File: src/rtl/morse_pkg.sv
// Shared constants for the morse playback engine: symbol codes, FSM encodings,
// default timing units and small helpers.
package morse_pkg;

   localparam logic [1:0] SYM_NONE = 2'b00;
   localparam logic [1:0] SYM_DOT  = 2'b01;
   localparam logic [1:0] SYM_DASH = 2'b11;

   localparam logic [3:0] S_IDLE  = 4'd0;
   localparam logic [3:0] S_FETCH = 4'd1;
   localparam logic [3:0] S_WAIT  = 4'd2;
   localparam logic [3:0] S_LOAD  = 4'd3;
   localparam logic [3:0] S_MARK  = 4'd4;
   localparam logic [3:0] S_SGAP  = 4'd5;
   localparam logic [3:0] S_LGAP  = 4'd6;
   localparam logic [3:0] S_DONE  = 4'd7;

   localparam int unsigned DEF_DOT_UNITS  = 1;
   localparam int unsigned DEF_DASH_UNITS = 3;
   localparam int unsigned DEF_SYM_GAP    = 1;
   localparam int unsigned DEF_LETTER_GAP = 3;

   // Code 10 is not a legal symbol and plays as end-of-letter.
   function automatic logic [1:0] sym_norm(input logic [1:0] p);
      return (p == 2'b10) ? SYM_NONE : p;
   endfunction

   function automatic int unsigned max_u(input int unsigned a, input int unsigned b);
      return (a > b) ? a : b;
   endfunction

endpackage

File: src/rtl/morse_transmitter_if.sv
// Playback port bundle: tick/start control, RAM read port and key outputs.
// Defining MORSE_TX_LOOP_EN adds the loop control input.
interface morse_transmitter_if #(
   parameter int unsigned ADDR_W = 4,
   parameter int unsigned WORD_W = 10
);
   logic              tick;
   logic              start;
   logic [ADDR_W:0]   num_words;
   logic              rd_en;
   logic [ADDR_W-1:0] rd_addr;
   logic [WORD_W-1:0] rd_data;
   logic              key_out;
   logic [1:0]        sym;
   logic              busy;
   logic              done;
`ifdef MORSE_TX_LOOP_EN
   logic              loop;

   modport master (input tick, start, num_words, rd_data, loop,
                   output rd_en, rd_addr, key_out, sym, busy, done);
   modport slave  (output tick, start, num_words, rd_data, loop,
                   input rd_en, rd_addr, key_out, sym, busy, done);
`else
   modport master (input tick, start, num_words, rd_data,
                   output rd_en, rd_addr, key_out, sym, busy, done);
   modport slave  (output tick, start, num_words, rd_data,
                   input rd_en, rd_addr, key_out, sym, busy, done);
`endif
endinterface

File: src/rtl/morse_tick_timer.sv
// Loadable down-counter advanced by tick; expire fires on the tick that ends the interval.
module morse_tick_timer #(
   parameter int unsigned CNT_W = 3
) (
   input  logic             clock,
   input  logic             reset,
   input  logic             i_tick,
   input  logic             i_load,
   input  logic [CNT_W-1:0] i_load_val,
   output logic             o_expire
);

   logic [CNT_W-1:0] r_cnt;

   // Load wins over decrement so a back-to-back interval starts at full length.
   always_ff @(posedge clock or posedge reset) begin
      if (reset) begin
         r_cnt <= '0;
      end else if (i_load) begin
         r_cnt <= i_load_val;
      end else if (i_tick && (r_cnt != '0)) begin
         r_cnt <= r_cnt - 1'b1;
      end
   end

   assign o_expire = i_tick && (r_cnt == CNT_W'(1));

endmodule

File: src/rtl/morse_transmitter.sv
// Morse playback engine: fetches letter words from RAM and keys them out as timed marks/spaces.
// Optional MORSE_TX_LOOP_EN repeats playback from address 0 while loop is held.
module morse_transmitter
   import morse_pkg::*;
#(
   parameter int unsigned ADDR_W     = 4,
   parameter int unsigned WORD_W     = 10,
   parameter int unsigned DOT_UNITS  = DEF_DOT_UNITS,
   parameter int unsigned DASH_UNITS = DEF_DASH_UNITS,
   parameter int unsigned SYM_GAP    = DEF_SYM_GAP,
   parameter int unsigned LETTER_GAP = DEF_LETTER_GAP
) (
   input logic                 clock,
   input logic                 reset,
   morse_transmitter_if.master bus
);

   localparam int unsigned N_SYM = WORD_W / 2;
   localparam int unsigned IDX_W = $clog2(N_SYM + 1);
   localparam int unsigned CNT_W = $clog2(max_u(DASH_UNITS, LETTER_GAP)) + 1;

   logic [3:0]        r_state;
   logic [ADDR_W-1:0] r_addr;
   logic [ADDR_W:0]   r_num;
   logic [WORD_W-1:0] r_shift;
   logic [IDX_W-1:0]  r_idx;
   logic              r_key;
   logic [1:0]        r_sym;
   logic              r_rd_en;

   logic [3:0]        w_state_d;
   logic              w_load;
   logic [CNT_W-1:0]  w_load_val;
   logic              w_expire;
   logic [1:0]        w_pair_mark;
   logic [WORD_W-1:0] w_shifted;
   logic [1:0]        w_pair_ld;
   logic [1:0]        w_pair_cur;
   logic [1:0]        w_pair_nx;
   logic [IDX_W-1:0]  w_idx_nx;
   logic              w_last;
   logic              w_loop;

   function automatic logic [CNT_W-1:0] mark_units(input logic [1:0] p);
      return (p == SYM_DASH) ? CNT_W'(DASH_UNITS) : CNT_W'(DOT_UNITS);
   endfunction

   assign w_shifted  = r_shift << 2;
   assign w_pair_ld  = sym_norm(bus.rd_data[WORD_W-1 -: 2]);
   assign w_pair_cur = sym_norm(r_shift[WORD_W-1 -: 2]);
   assign w_pair_nx  = sym_norm(w_shifted[WORD_W-1 -: 2]);
   assign w_idx_nx   = r_idx + 1'b1;
   assign w_last     = ({1'b0, r_addr} == (r_num - 1'b1));
`ifdef MORSE_TX_LOOP_EN
   assign w_loop     = bus.loop;
`else
   assign w_loop     = 1'b0;
`endif

   morse_tick_timer #(
      .CNT_W (CNT_W)
   ) u_timer (
      .clock      (clock),
      .reset      (reset),
      .i_tick     (bus.tick),
      .i_load     (w_load),
      .i_load_val (w_load_val),
      .o_expire   (w_expire)
   );

   always_comb begin
      w_state_d   = r_state;
      w_load      = 1'b0;
      w_load_val  = '0;
      w_pair_mark = SYM_NONE;
      unique case (r_state)
         S_IDLE:  if (bus.start) w_state_d = (bus.num_words != '0) ? S_FETCH : S_DONE;
         S_FETCH: w_state_d = S_WAIT;
         S_WAIT:  w_state_d = S_LOAD;
         S_LOAD: begin
            w_load = 1'b1;
            if (w_pair_ld != SYM_NONE) begin
               w_state_d   = S_MARK;
               w_load_val  = mark_units(w_pair_ld);
               w_pair_mark = w_pair_ld;
            end else begin
               w_state_d  = S_LGAP;
               w_load_val = CNT_W'(LETTER_GAP);
            end
         end
         S_MARK: begin
            if (w_expire) begin
               w_load = 1'b1;
               if ((w_idx_nx == IDX_W'(N_SYM)) || (w_pair_nx == SYM_NONE)) begin
                  w_state_d  = S_LGAP;
                  w_load_val = CNT_W'(LETTER_GAP);
               end else begin
                  w_state_d  = S_SGAP;
                  w_load_val = CNT_W'(SYM_GAP);
               end
            end
         end
         S_SGAP: begin
            if (w_expire) begin
               w_load      = 1'b1;
               w_state_d   = S_MARK;
               w_load_val  = mark_units(w_pair_cur);
               w_pair_mark = w_pair_cur;
            end
         end
         S_LGAP: begin
            if (w_expire) w_state_d = (w_last && !w_loop) ? S_DONE : S_FETCH;
         end
         S_DONE:  w_state_d = S_IDLE;
         default: w_state_d = S_IDLE;
      endcase
   end

   always_ff @(posedge clock or posedge reset) begin
      if (reset) begin
         r_state <= S_IDLE;
         r_addr  <= '0;
         r_num   <= '0;
         r_shift <= '0;
         r_idx   <= '0;
         r_key   <= 1'b0;
         r_sym   <= SYM_NONE;
         r_rd_en <= 1'b0;
      end else begin
         r_state <= w_state_d;
         r_rd_en <= (w_state_d == S_FETCH);
         r_key   <= (w_state_d == S_MARK);
         // Symbol is captured on MARK entry and held for the whole mark.
         if (w_state_d != S_MARK) begin
            r_sym <= SYM_NONE;
         end else if (r_state != S_MARK) begin
            r_sym <= w_pair_mark;
         end
         if ((r_state == S_IDLE) && bus.start) begin
            r_num  <= bus.num_words;
            r_addr <= '0;
         end
         if (r_state == S_LOAD) begin
            r_shift <= bus.rd_data;
            r_idx   <= '0;
         end
         if ((r_state == S_MARK) && w_expire) begin
            r_shift <= w_shifted;
            r_idx   <= w_idx_nx;
         end
         if ((r_state == S_LGAP) && (w_state_d == S_FETCH)) begin
            r_addr <= w_last ? '0 : r_addr + 1'b1;
         end
      end
   end

   assign bus.rd_en   = r_rd_en;
   assign bus.rd_addr = r_addr;
   assign bus.key_out = r_key;
   assign bus.sym     = r_sym;
   assign bus.busy    = (r_state != S_IDLE);
   assign bus.done    = (r_state == S_DONE);

endmodule
File: src/flat_wrapper.sv
// flat-port wrapper written by rule: the top's interface ports become plain ports
module morse_transmitter_flat import morse_pkg::*;
#(
   parameter int unsigned ADDR_W     = 4,
   parameter int unsigned WORD_W     = 10,
   parameter int unsigned DOT_UNITS  = DEF_DOT_UNITS,
   parameter int unsigned DASH_UNITS = DEF_DASH_UNITS,
   parameter int unsigned SYM_GAP    = DEF_SYM_GAP,
   parameter int unsigned LETTER_GAP = DEF_LETTER_GAP
)
  (clock, reset, bus_tick, bus_start, bus_num_words, bus_rd_data, bus_rd_en, bus_rd_addr, bus_key_out, bus_sym, bus_busy, bus_done);
  morse_transmitter_if #(.ADDR_W(ADDR_W), .WORD_W(WORD_W)) bus_i ();
  input logic clock;
  input logic reset;
  input wire logic [$bits(bus_i.tick)-1:0] bus_tick;
  input wire logic [$bits(bus_i.start)-1:0] bus_start;
  input wire logic [$bits(bus_i.num_words)-1:0] bus_num_words;
  input wire logic [$bits(bus_i.rd_data)-1:0] bus_rd_data;
  output wire logic [$bits(bus_i.rd_en)-1:0] bus_rd_en;
  output wire logic [$bits(bus_i.rd_addr)-1:0] bus_rd_addr;
  output wire logic [$bits(bus_i.key_out)-1:0] bus_key_out;
  output wire logic [$bits(bus_i.sym)-1:0] bus_sym;
  output wire logic [$bits(bus_i.busy)-1:0] bus_busy;
  output wire logic [$bits(bus_i.done)-1:0] bus_done;
  assign bus_i.tick = bus_tick;
  assign bus_i.start = bus_start;
  assign bus_i.num_words = bus_num_words;
  assign bus_i.rd_data = bus_rd_data;
  assign bus_rd_en = bus_i.rd_en;
  assign bus_rd_addr = bus_i.rd_addr;
  assign bus_key_out = bus_i.key_out;
  assign bus_sym = bus_i.sym;
  assign bus_busy = bus_i.busy;
  assign bus_done = bus_i.done;
  morse_transmitter #(.ADDR_W(ADDR_W), .WORD_W(WORD_W), .DOT_UNITS(DOT_UNITS), .DASH_UNITS(DASH_UNITS), .SYM_GAP(SYM_GAP), .LETTER_GAP(LETTER_GAP)) u_core (.clock(clock), .reset(reset), .bus(bus_i));
endmodule
File: config.mk
export PLATFORM = asap7
export DESIGN_NAME = morse_transmitter_flat
export DESIGN_NICKNAME = d
export VERILOG_FILES = /design/src/rtl/morse_pkg.sv /design/src/rtl/morse_transmitter_if.sv /design/src/rtl/morse_tick_timer.sv /design/src/rtl/morse_transmitter.sv /design/src/flat_wrapper.sv
export SDC_FILE = /design/constraint.sdc
export NUM_CORES = 1
export LEC_CHECK = 0
export ABC_AREA = 1
export BUFFER_PORTS_ARGS = -buffer_cell BUFx2_ASAP7_75t_R
export CORE_AREA = 1.2 1.2 7.8 11.2
export CORNER = TC
export DETAILED_ROUTE_END_ITERATION = 6
export DIE_AREA = 0 0 9 12.4
export PLACE_DENSITY = 0.81
export SLEW_MARGIN = 20
export SYNTH_ARGS = -nofsm -noshare
export SYNTH_HDL_FRONTEND = slang
export SYNTH_HIERARCHICAL = 1
export SYNTH_MINIMUM_KEEP_SIZE = 0
export SYNTH_SLANG_ARGS = --single-unit
File: constraint.sdc
# times in ps, capacitances in fF
create_clock -name clock -period 935 [get_ports clock]
set_input_delay 46.75 -clock clock [delete_from_list [all_inputs] [get_ports clock]]
set_output_delay 46.75 -clock clock [all_outputs]
set_load 2 [all_outputs]
## Word-level counts from Yosys, hierarchy flattened

Index checks and enable logic that the tools add are counted.

- Flip-flop bits (word level): 33
- Bits of input ports: 19
- Output and inout port bits: 10

- Muxes and demuxes: 35
- Eq/ne operators: 19
- Reductions and logical operators: 17
- $add $sub $neg: 4

Operators with widths:

| operator | number |
|---|---|
| two-way mux 4 bit | 7 |
| one-hot mux 4 bit (7 select lines) | 1 |
| two-way mux 3 bit | 9 |
| two-way mux 2 bit | 12 |
| equality test 4 x 3 -> 1 bit, second input constant | 5 |
| two-way mux 10 bit | 2 |
| equality test 2 bit, second input constant | 5 |
| nonzero test 2 bit | 5 |
| one-hot mux 3 bit (3 select lines) | 1 |
| equality test 4 x 1 -> 1 bit, second input constant | 2 |
| equality test 4 x 2 -> 1 bit, second input constant | 2 |
| != test 4 x 3 -> 1 bit, second input constant | 2 |
| equality test 4 x 5 -> 1 bit | 1 |
| logical AND 1 bit | 5 |
| nonzero test 5 bit | 1 |
| subtractor 5 x 1 -> 5 bit, second input constant | 1 |
| adder 4 x 1 -> 4 bit, second input constant | 1 |
| logical NOT 4 bit | 1 |
| one-hot mux 2 bit (2 select lines) | 1 |
| nonzero test 4 bit | 1 |
| adder 3 x 1 -> 3 bit, second input constant | 1 |
| equality test 3 x 1 -> 1 bit, second input constant | 1 |
| equality test 3 bit, second input constant | 1 |
| nonzero test 3 bit | 1 |
| other kinds (6) | 6 |

## Longest topological paths before layout

Gate-level depths: netlist of run 1.

- Depth in word-level cells: 10
- Depth in mapped cells: 12
- Mapped depth without buffers: 12

## Hierarchy

The synthesis of run 1 kept the hierarchy.

By module, submodules not included:

| module | cells an instance | instances | sequential area each (um2) | area an instance (um2) |
|---|---|---|---|---|
| morse_transmitter | 208 | 1 | 10.993 | 27.542 |
| morse_tick_timer | 29 | 1 | 1.137 | 3.660 |

## Worst setup path before layout of run 1

Ideal clock, no wire load.

- Path kind: register to register
- From: reg u_core.u_timer.r_cnt[0]
- To: reg u_core.u_timer.r_cnt[1]
- Data arrival time: 307.9 ps
- Library setup time: 21.1 ps
- Slack: 606.0 ps
- Stages on the path, launching flop included: 12
- Cell sequence: DFFASRHQNx1 INVx1 AND4x1 NAND2x2 OR3x1 INVx1 AO32x1 OR3x1 NOR2x2 AOI21x1 OAI21x1 NAND2x2

- Cells in the longest elaborated chain, start to end: 5
- Elaborated cells between the ends (all ways): 13
- Classes of those cells: 1 x add/sub; 1 x eq/ne; 7 x mux; 4 x reduce/logical

Ends and longest elaborated chain:

| element | RTL line | RTL |
|---|---|---|
| start: declaration | morse_tick_timer.sv:13 | `logic [CNT_W-1:0] r_cnt;` |
| start signal: assignment | morse_tick_timer.sv:20 | `r_cnt <= i_load_val;` |
| start signal: assignment | morse_tick_timer.sv:22 | `r_cnt <= r_cnt - 1'b1;` |
| equality test 3 x 1 -> 1 bit * | morse_tick_timer.sv:26 | `assign o_expire = i_tick && (r_cnt == CNT_W'(1));` |
| logical AND 1 bit * | morse_tick_timer.sv:26 |  |
| named net u_core.w_expire | morse_transmitter.sv:34 | `logic w_expire;` |
| two-way mux 3 bit, on equally long branches | morse_transmitter.sv:104, morse_transmitter.sv:92 |  |
| one-hot mux 3 bit (3 select lines) * | morse_transmitter.sv:76 | `unique case (r_state)` |
| named net u_core.w_load_val[1] | morse_transmitter.sv:33 | `logic [CNT_W-1:0] w_load_val;` |
| two-way mux 3 bit * | morse_tick_timer.sv:19 | `end else if (i_load) begin` |

Mark *: on every way through the listed nets, which the timed path passes. The rest lies on a longest branch. The select of a mux whose other input is x is not followed.
A chain may end at the register's enable or synchronous reset.

## Final worst setup path of run 1

Ends and elaborated chain as after synthesis.

==> impl_summary.txt, run 1 <==
----------------------------------------------------
[Run status]
  Run status ... complete, no violations

[Timing]
  Final number of setup-violating endpoints ... 0
  TNS Setup ... 0 ps
  Post-layout minimum cycle time ... ~380 ps
  Hold violation count in the final report ... 0
  Max Clk Rate ... 2.60 GHz
  Final worst-path setup slack ... 551 ps
  Hold_ws ... 9.13 ps
  Layout Skew ... 4.36 ps
  Slew Viols, Final ... 0
  RSZ-0062 raised after global routing ... no
  Transition at the pin with the smallest max-transition slack ... 113 ps
  Worst relative slew slack ... 0.648
  Final cycle utilization of the critical path ... 0.411

[Finish]
  Number of fill cells ... 347
  Total inserted antenna cells ... 0
  Fraction of layout cells with a size suffix above 1 ... 0.264
  Layout Utilization ... 0.587
  Fin area ... 37.3 µm²
  Count of non-filler cells in the finished layout ... 371
  Final #Nets ... ~320
  Area delta synth->final ... 19.5%

[Placement]
  Post-placement cell area ... about 36 µm²
  DP Worst Slack ... 553 ps
  Routability congestion estimate from global placement ... slightly above 0.5
  Placed cell count ... 360
  Input/output buffers ... 28
  HPWL after DPL ... 418 µm

[CTS]
  TritonCTS clock tree ... built
  Number of sinks handled by clock tree synthesis ... 32
  Number of buffers added by the clock tree synthesis step ... 5
  Clock insertion delay at the later pin of the skew report ... 52 ps
  CTS clk-pin slew, worst paths ... 30 ps
  Buffer cell driving the clock tree root ... BUFx2_ASAP7_75t_R
  Buffer levels on the longest clock path ... 2
  Maximum level of the CTS H-tree ... 2

[Floorplanning]
  Number of rows created at floorplan ... 36
  Die Span Y ... 12.4 µm
  Overall die width ... roughly 9 µm
  Area of the core ... 63.5 µm²
  Count of boundary I/O pins ... 29
  Die Footprint ... 112 µm²
  Starting density of the core ... 0.491

[Pwr]
  Leakage ... roughly 25 nW
  Overall power consumption ... 225 µW
  Largest vdd supply drop ... 1.21 mV
  Power density of the placed cells ... 6040 mW/mm²

[Synth]
  Cell types with the highest counts after synthesis ... INVx1_ASAP7_75t_R, DFFASRHQNx1_ASAP7_75t_R, NAND2x1_ASAP7_75t_R
  Most used DFF post-synth ... DFFASRHQNx1_ASAP7_75t_R
  Post-synthesis instance total ... 237
  Most frequent cell after synthesis ... INVx1_ASAP7_75t_R
  Async S/R FF share, synth ... 1.00
  Synth area leaders ... DFFASRHQNx1_ASAP7_75t_R, NAND2x1_ASAP7_75t_R, INVx1_ASAP7_75t_R
  Post-synth cell types ... 32
  Syn_area_per_cell ... ~0.13 µm²
  Yosys warning total ... 34
  Share of synthesized area occupied by flip-flops and latches ... 0.389
  Flip-flop and latch count after synthesis ... 32
  Area share of the largest cell type after synthesis ... 0.389
  Dominant cell type by area after synthesis ... DFFASRHQNx1_ASAP7_75t_R
  Cell area after synthesis ... 31.2 µm²

[Worst setup path]
  Category of the worst setup path launch point ... flip-flop
  Required time at the endpoint of the critical path ... 973 ps
  Maximum fanout along the worst path ... 13
  Category of the most critical setup path ... reg -> reg
  Kind of capture point of the worst setup path ... flip-flop
  Crit path DAT ... 422 ps

[Detailed routing]
  Mean number of vias per cell ... 5.61
  DRC violations left ... 0
  Average wire per standard cell ... 1.41 µm
  Number of nets with antenna violations after routing ... 0
  Length of the first detailed-routing pass in iterations ... 3
  Overall via count from detail_route ... 2080
  Detailed Route Iter0 Violations ... 12
  WL final ... 523 µm

[GRT]
  Global-route total usage across every layer ... 0.0613
  Number of global-route vias before repair ... about 2.1k
  Total overflow reported by the global router ... 0
  Maximum number of pins on one net before global-route repair ... 30
  First-pass GRT wire length ... between 800 and 900 µm

[Job]
  Number of max-cap violations ... 0

[Worst hold path]
  Worst hold path class ... in -> async

----------------------------------------------------
-- final cells by class --
type | count | area (µm²) | share of cell area
tie cells | 33 | 1.44 | 0.0387
multi-input cells | 146 | 16.0 | 0.428
clock buffers | 8 | 0.948 | 0.0254
well taps | 72 | 2.10 | 0.0563
flip-flops and latches | 32 | 12.1 | 0.325
inverters | 49 | 2.29 | 0.0614
repair buffers | 31 | 2.41 | 0.0645
-- state kept, by name, summed over array words and instances (netlist names) --
signal and cells:
u_core/bus.key_out 1, u_core/bus.sym 2, u_core/bus.rd_en 1, u_core/r_idx 3
u_core/u_timer/r_cnt 3, u_core/r_state 3, u_core/r_shift 10, u_core/bus.rd_addr 4
u_core/r_num 5
-- routing by layer --
layer,up-vias,global-route usage,wire length (µm)
M1,839,-,-
M2,1154,0.116,178
M3,72,0.137,290
M4,15,0.0248,40
M5,0,0.0193,13
M6,0,0,0
M7,-,0,0
-- final timing paths --
check / startpoint / endpoint / slack, ps / cells past startpoint
hold / removal: reset / u_core/u_timer/r_cnt[1] / 9 / 3
setup reg to reg: u_core/u_timer/r_cnt[0] / u_core/u_timer/r_cnt[1] / 551 / 11
setup / recovery: u_core/u_timer/r_cnt[0] / u_core/u_timer/r_cnt[1] / 551 / 11
max in group asynchronous: reset / u_core/bus.rd_addr[1] / 845 / 4
min in group clock: bus_rd_data[0] / u_core/r_shift[0] / 11 / 2
hold reg to reg: u_core/r_shift[1] / u_core/r_shift[1] / 68 / 2
-- critical path, cell delays in order, from the launching register on --
cell and delay (ps):
DFFASRHQNx1_ASAP7_75t_R 75, INVx1_ASAP7_75t_R 31, AND4x1_ASAP7_75t_R 80, NAND2x2_ASAP7_75t_R 24, OR3x1_ASAP7_75t_R 35, INVx1_ASAP7_75t_R 10
AO32x1_ASAP7_75t_R 29, OR3x1_ASAP7_75t_R 24, NOR2x2_ASAP7_75t_R 13, AOI21x1_ASAP7_75t_R 15, OAI21x1_ASAP7_75t_R 18, NAND2x2_ASAP7_75t_R 13
-- cell families after synthesis --
kind of cell | share of synthesized area
compound gates | 0.180
xor+xnor | 0.0678
buf+inv | 0.0949
flops | 0.389
other cells | 0.00421
simple gates | 0.264
-- where the power goes --
part           internal, mW  total [mW]  switching [mW]  leakage, nW
clock                0.0179      0.0318          0.0139         1.19
sequential           0.0561      0.0703          0.0143         5.12
combinational        0.0522       0.123          0.0709         18.5
total                 0.126       0.225          0.0990         24.9
-- layout by cell type, fill, tap and decap left out, drive strengths merged --
| cell | n |
|---|---|
| OA211 | 1 |
| DFFASRHQN | 32 |
| AND4 | 2 |
| AOI21 | 7 |
| AO21 | 11 |
| NOR2 | 22 |
| TIEHI | 32 |
| AO22 | 4 |
| AO31 | 1 |
| XOR2 | 11 |
| AO221 | 7 |
| INV | 49 |
| OR3 | 4 |
| NAND2 | 30 |
| AND2 | 7 |
| OAI21 | 11 |
| NAND3 | 2 |
| XNOR2 | 2 |
| BUF | 39 |
| TIELO | 1 |
| AND3 | 17 |
| AO32 | 3 |
| OR2 | 1 |
| OA21 | 3 |
-- what timing repair did --
item	CTS	global route
setup endpoints to repair	0	0
endpoints found under the hold margin	3	0
hold buffers	1	0
gates resized for setup	0	0
setup buffers	0	0
Power figures use the tool's default switching activity.
==> inputs of run 2 (changes only) <==
ABC_AREA = 0   (was 1)
CORE_AREA = 1.2 1.2 7.5 10.8   (was 1.2 1.2 7.8 11.2)
DIE_AREA = 0 0 8.7 12   (was 0 0 9 12.4)
clock period = 370 ps   (was 935 ps; I/O delays follow)
==> run 2 against run 1 <==
Via count up 0.58%. Critical path depth down 3. Setup slack lost 510 ps. Clock skew grew 0.65 ps. Final area is 5.9% lower. Largest cell class unchanged. Largest power group unchanged. Highest routed layer unchanged.
==> impl_summary.txt, run 2 <==
----------------------------------------------------
[Detailed routing]
  WL final ... 514 µm
  Number of nets with antenna violations after routing ... 0
  Detailed Route Iter0 Violations ... 54
  Mean number of vias per cell ... 5.89
  Average wire per standard cell ... 1.45 µm
  DRC violations left ... 0
  Length of the first detailed-routing pass in iterations ... 3
  Overall via count from detail_route ... 2092

[Worst setup path]
  Crit path DAT ... approximately 380 ps
  Category of the worst setup path launch point ... flip-flop
  Cell Chain, Critical Path ... INVx1 -> AND4x1 -> INVx1 -> OR4x1 -> NAND2x1 -> INVx1 -> AO21x1 -> OA21x2
  Library cell appearing most often on the critical path ... INVx1_ASAP7_75t_R
  Maximum fanout along the worst path ... 7
  Slowest-stage cell, CP ... DFFASRHQNx1_ASAP7_75t_R
  Slowest stage delay, CP ... 74 ps
  Required time at the endpoint of the critical path ... between 400 and 500 ps
  Category of the most critical setup path ... reg -> reg
  Kind of capture point of the worst setup path ... flip-flop

[Timing]
  Worst relative slew slack ... 0.690
  Final number of setup-violating endpoints ... 0
  Slew Viols, Final ... 0
  RSZ-0062 raised after global routing ... no
  Layout Skew ... 5.01 ps
  Hold violation count in the final report ... 0
  Post-layout minimum cycle time ... 330 ps
  Final worst-path setup slack ... roughly 40 ps
  TNS Setup ... 0 ps
  Final cycle utilization of the critical path ... 0.892
  Transition at the pin with the smallest max-transition slack ... between 90 and 100 ps
  Max Clk Rate ... 3.03 GHz
  Hold_ws ... 3.35 ps

[Floorplanning]
  Starting density of the core ... 0.481
  Overall die width ... a little under 9 µm
  Die Span Y ... ~12 µm
  Area of the core ... 58.7 µm²
  Number of rows created at floorplan ... 35
  Count of boundary I/O pins ... 29
  Die Footprint ... between 100 and 150 µm²

[GRT]
  Maximum number of pins on one net before global-route repair ... 30
  Total overflow reported by the global router ... 0
  Number of global-route vias before repair ... 2005
  Global-route total usage across every layer ... 0.0623
  First-pass GRT wire length ... 865 µm

[Finish]
  Fraction of layout cells with a size suffix above 1 ... 0.368
  Number of fill cells ... around 330
  Total inserted antenna cells ... 0
  Leading cell type in the layout, fill and taps excluded ... BUFx2_ASAP7_75t_R
  Fin area ... 35.1 µm²
  Area delta synth->final ... 24.2%
  Layout Utilization ... 0.598
  Max reg flops ... 10
  Most used cells in the layout excluding fill and tap cells ... BUFx2_ASAP7_75t_R, DFFASRHQNx1_ASAP7_75t_R, TIEHIx1_ASAP7_75t_R
  Final #Nets ... 304
  Register with the highest flop count ... u_core/r_shift

[CTS]
  Post-CTS setup buffer count ... 0
  Number of buffers added by the clock tree synthesis step ... 5
  TritonCTS clock tree ... built
  Buffer cell driving the clock tree root ... BUFx2_ASAP7_75t_R
  Buffer levels on the longest clock path ... 2
  Maximum level of the CTS H-tree ... 2
  Quantity of gates resized following cts ... 0
  Number of sinks handled by clock tree synthesis ... 32
  CTS clk-pin slew, worst paths ... 29 ps
  Clock insertion delay at the later pin of the skew report ... about 50 ps

[Synth]
  Syn_area_per_cell ... 0.136 µm²
  Yosys warning total ... 34
  Post-synth cell types ... 35
  Synth area leaders ... DFFASRHQNx1_ASAP7_75t_R, NOR2x1_ASAP7_75t_R, INVx1_ASAP7_75t_R
  Cell types with the highest counts after synthesis ... DFFASRHQNx1_ASAP7_75t_R, INVx1_ASAP7_75t_R, NOR2x1_ASAP7_75t_R
  Most frequent cell after synthesis ... DFFASRHQNx1_ASAP7_75t_R
  Cell area after synthesis ... approximately 28 µm²
  Share of synthesized area occupied by flip-flops and latches ... 0.430
  Area share of the largest cell type after synthesis ... 0.430
  Flip-flop and latch count after synthesis ... 32
  Post-synthesis instance total ... 208
  Async S/R FF share, synth ... 1.00
  Dominant cell type by area after synthesis ... DFFASRHQNx1_ASAP7_75t_R
  Most used DFF post-synth ... DFFASRHQNx1_ASAP7_75t_R

[Pwr]
  Power density of the placed cells ... 13400 mW/mm²
  Leakage ... 24.3 nW
  Largest vdd supply drop ... 2.85 mV

[Placement]
  HPWL after DPL ... 397 µm
  Routability congestion estimate from global placement ... 0.504
  Post-placement cell area ... 33.1 µm²
  Input/output buffers ... 28
  DP Worst Slack ... 44.1 ps

[Run status]
  Run status ... complete, no violations

[Worst hold path]
  Worst hold path class ... in -> reg

[Job]
  Number of max-cap violations ... 0

----------------------------------------------------
## run 2: changes by cell type after synthesis, sizes merged, moves of 7 or more
cell,change
OA21,+10
OAI21,-8
NAND2,-16
AND3,-9
XOR2,-7
INV,-15
## run 2: metrics by stage
step | power [mW] | std cells
2_1_floorplan | 0.389 | 238
3_3_place_gp | 0.407 | 331
3_5_place_dp | 0.409 | 331
4_1_cts | 0.471 | 352
5_1_grt | 0.489 | 355
6_report | 0.471 | 355
## run 2: worst paths after layout
kind / startpoint / to / slack (ps) / cells past startpoint
max in group asynchronous: reset / u_core/r_shift[7] / 287 / 5
worst min register to register: u_core/r_shift[7] / u_core/r_shift[9] / 61 / 1
worst max-delay path: u_core/u_timer/r_cnt[0] / u_core/r_idx[1] / 40 / 8
worst max register to register: u_core/u_timer/r_cnt[0] / u_core/r_idx[1] / 40 / 8
worst min-delay path: bus_rd_data[5] / u_core/r_shift[5] / 3 / 3
min in group asynchronous: reset / u_core/r_shift[2] / 18 / 4
## run 2: where the power goes
part / total (mW) / switching [mW] / leakage [nW] / internal, mW
sequential: 0.179 / 0.0385 / 5.23 / 0.141
combinational: 0.231 / 0.110 / 18.4 / 0.121
clock: 0.0603 / 0.0326 / 0.716 / 0.0277
## run 2: what timing repair did
| action | 4_1_cts | 5_1_grt |
|---|---|---|
| endpoints found under the hold margin | 14 | 7 |
| hold buffers | 14 | 1 |
| endpoints found under the setup margin | 0 | 0 |
## run 2: worst max-delay path: cells and delay by family, from the launching register on
family | cells | cell delay (ps)
buffers and inverters | 3 | 73
AND/OR/NAND/NOR | 3 | 129
flip-flops | 1 | 74
AO/OA/AOI/OAI | 2 | 51
## run 2: layer usage
metal | wire, µm | share of wire | GRT usage | vias to the layer above
M1 | - | - | - | 816
M2 | 181 | 0.35 | 0.123 | 1158
M3 | 282 | 0.55 | 0.138 | 102
M4 | 32 | 0.062 | 0.0198 | 16
M5 | 17 | 0.033 | 0.0192 | 0
M6 | 0 | 0 | 0 | 0
M7 | 0 | 0 | 0 | -
## run 2: cell type report
cell class                      count  area (µm²)  share of cell area
Multi-Input combinational cell    130        13.5               0.385
Clock buffer                        7       0.642              0.0183
Sequential cell                    32        12.1               0.346
Timing Repair Buffer               49        3.78               0.108
Tap cell                           70        2.04              0.0582
Inverter                           34        1.55              0.0441
Tie cell                           33        1.44              0.0411
## run 2: cell families (layout without fill, tap and decap cells)
group	Yosys count	in the layout	share of synthesized area
XOR/XNOR	7	7	0.0403
other	3	33	0.00465
AND/OR/NAND/NOR	71	71	0.228
flip-flops	32	32	0.430
AO/OA/AOI/OAI	52	52	0.210
buffers and inverters	43	90	0.0878
==> inputs of run 3 (changes only) <==
CORE_AREA = 1.2 1.2 8.2 9.8   (was 1.2 1.2 7.5 10.8)
DIE_AREA = 0 0 9.4 11   (was 0 0 8.7 12)
PLACE_DENSITY = 0.82   (was 0.81)
clock period = 330 ps   (was 370 ps; I/O delays follow)
==> run 3 against run 2 <==
Largest cell class unchanged. Maximum frequency rose by 3.8%. Combinational power rose by 22%. Core utilization is 2.5 points higher. Global-route usage up 0.52 points. Via count increased by 1.1%. Setup slack worse by 28 ps. Sequential power rose by 8%. Non-clock buffer count rose by 14.
==> impl_summary.txt, run 3 (synthesized netlist as in run 2, its figures left out) <==
----------------------------------------------------
[Run status]
  Run status ... complete, no violations

[Finish]
  Fraction of layout cells with a size suffix above 1 ... 0.403
  Most used cells in the layout excluding fill and tap cells ... BUFx2_ASAP7_75t_R, DFFASRHQNx1_ASAP7_75t_R, TIEHIx1_ASAP7_75t_R
  Total inserted antenna cells ... 0
  Layout Utilization ... 0.623
  Leading cell type in the layout, fill and taps excluded ... BUFx2_ASAP7_75t_R
  Final #Nets ... 318
  Register with the highest flop count ... u_core/r_shift
  Max reg flops ... 10
  Area delta synth->final ... 27.6%

[Worst setup path]
  Category of the most critical setup path ... reg -> reg
  Required time at the endpoint of the critical path ... 378 ps
  Crit path DAT ... 366 ps
  Maximum fanout along the worst path ... 7
  Category of the worst setup path launch point ... flip-flop
  Kind of capture point of the worst setup path ... flip-flop

[Detailed routing]
  Average wire per standard cell ... 1.50 µm
  Overall via count from detail_route ... 2114
  Length of the first detailed-routing pass in iterations ... 4
  Mean number of vias per cell ... ~6
  DRC violations left ... 0
  Detailed Route Iter0 Violations ... 27
  Number of nets with antenna violations after routing ... 0
  WL final ... 542 µm

[Floorplanning]
  Die Footprint ... between 100 and 150 µm²
  Starting density of the core ... 0.488
  Die Span Y ... 11 µm
  Overall die width ... 9.40 µm
  Area of the core ... ~58 µm²
  Count of boundary I/O pins ... 29
  Number of rows created at floorplan ... 31

[Pwr]
  Largest vdd supply drop ... 3.24 mV
  Overall power consumption ... 547 µW
  Power density of the placed cells ... 15200 mW/mm²
  Leakage ... 25.7 nW

[GRT]
  Routing layer with the top usage in global route ... M3
  M2 demand-to-capacity share in global routing ... 0.133
  Total overflow reported by the global router ... 0
  Number of global-route vias before repair ... between 2k and 2.5k
  Global-route total usage across every layer ... 0.0675
  First-pass GRT wire length ... between 900 and 1000 µm
  M3 track demand over resource in global routing ... 0.151
  Maximum number of pins on one net before global-route repair ... 30
  Global-route track usage on M4 ... 0.0198

[Timing]
  TNS Setup ... 0 ps
  Max Clk Rate ... about 3.1 GHz
  Final number of setup-violating endpoints ... 0
  Hold violation count in the final report ... 0
  Transition at the pin with the smallest max-transition slack ... 76.8 ps
  RSZ-0062 raised after global routing ... no
  Slew Viols, Final ... 0
  Worst relative slew slack ... 0.760
  Post-layout minimum cycle time ... 318 ps
  Final cycle utilization of the critical path ... 0.963
  Layout Skew ... 5.36 ps

[Placement]
  Routability congestion estimate from global placement ... 0.546
  HPWL after DPL ... slightly above 400 µm
  Input/output buffers ... 28

[CTS]
  Number of buffers added by the clock tree synthesis step ... 5
  Clock insertion delay at the later pin of the skew report ... 52 ps
  CTS clk-pin slew, worst paths ... 31 ps
  Buffer cell driving the clock tree root ... BUFx2_ASAP7_75t_R
  Maximum level of the CTS H-tree ... 2
  Buffer levels on the longest clock path ... 2
  Number of sinks handled by clock tree synthesis ... 32
  TritonCTS clock tree ... built

[Job]
  Number of max-cap violations ... 0

[Worst hold path]
  Worst hold path class ... in -> reg

----------------------------------------------------
run 3: cell count changes in the layout (fill, tap and decap cells not counted), sizes merged:
cell and delta:
INV +1, BUF +14
run 3: worst max-delay path, stage by stage, from the launching register on:
cell	delay (ps)
DFFASRHQNx1_ASAP7_75t_R	78
AND4x2_ASAP7_75t_R	55
INVx1_ASAP7_75t_R	21
OR4x1_ASAP7_75t_R	54
NAND2x1_ASAP7_75t_R	29
INVx1_ASAP7_75t_R	27
AO21x1_ASAP7_75t_R	28
OA21x2_ASAP7_75t_R	23
run 3: power breakdown:
group / internal [mW] / total [mW] / switching (mW) / leakage [nW]
Combinational: 0.146 / 0.281 / 0.135 / 19.7
Sequential: 0.158 / 0.194 / 0.0368 / 5.23
Clock: 0.0322 / 0.0715 / 0.0393 / 0.793
run 3: path summary, 6_finish.rpt:
kind	from	depth (start not counted)	to	slack, ps
worst max-delay path	u_core/u_timer/r_cnt[1]	7	u_core/r_idx[1]	12
min in group asynchronous	reset	4	u_core/r_state[0]	11
worst min-delay path	bus_rd_data[7]	3	u_core/r_shift[7]	3
worst max register to register	u_core/u_timer/r_cnt[1]	7	u_core/r_idx[1]	12
worst min register to register	u_core/r_shift[7]	1	u_core/r_shift[9]	59
max in group asynchronous	reset	6	u_core/bus.rd_addr[2]	232
run 3: routing by layer:
layer | wire length [µm] | part of all wire
M7 | 0 | 0
M6 | 0 | 0
M5 | 15 | 0.028
M4 | 36 | 0.066
M3 | 303 | 0.56
M2 | 186 | 0.34
run 3: final cells by class:
type                            count  area (µm²)
Multi-Input combinational cell    130        13.5
Tie cell                           33        1.44
Inverter                           34        1.55
Clock inverter                      1      0.0729
Clock buffer                        7       0.642
Timing Repair Buffer               63        4.87
Tap cell                           62        1.81
Sequential cell                    32        12.1
Fill cell                         324        21.8
run 3: stage by stage:
step	hold WS, ps	cell area, µm²	worst slack (ps)	instances
finish	2.64	36.0	12.1	362
floorplan	2.04	29.6	4.86	238
global route	0.552	36.0	3.55	362
detailed placement	21.1	33.3	10.9	328
global placement	21.5	33.3	16.7	328
CTS	0.0519	35.5	7.70	357
run 3: what timing repair did:
item,4_1_cts,5_1_grt
gates resized for setup,0,1
hold endpoints to repair,18,9
setup buffers,0,0
hold buffers,21,3
setup endpoints to repair,0,2
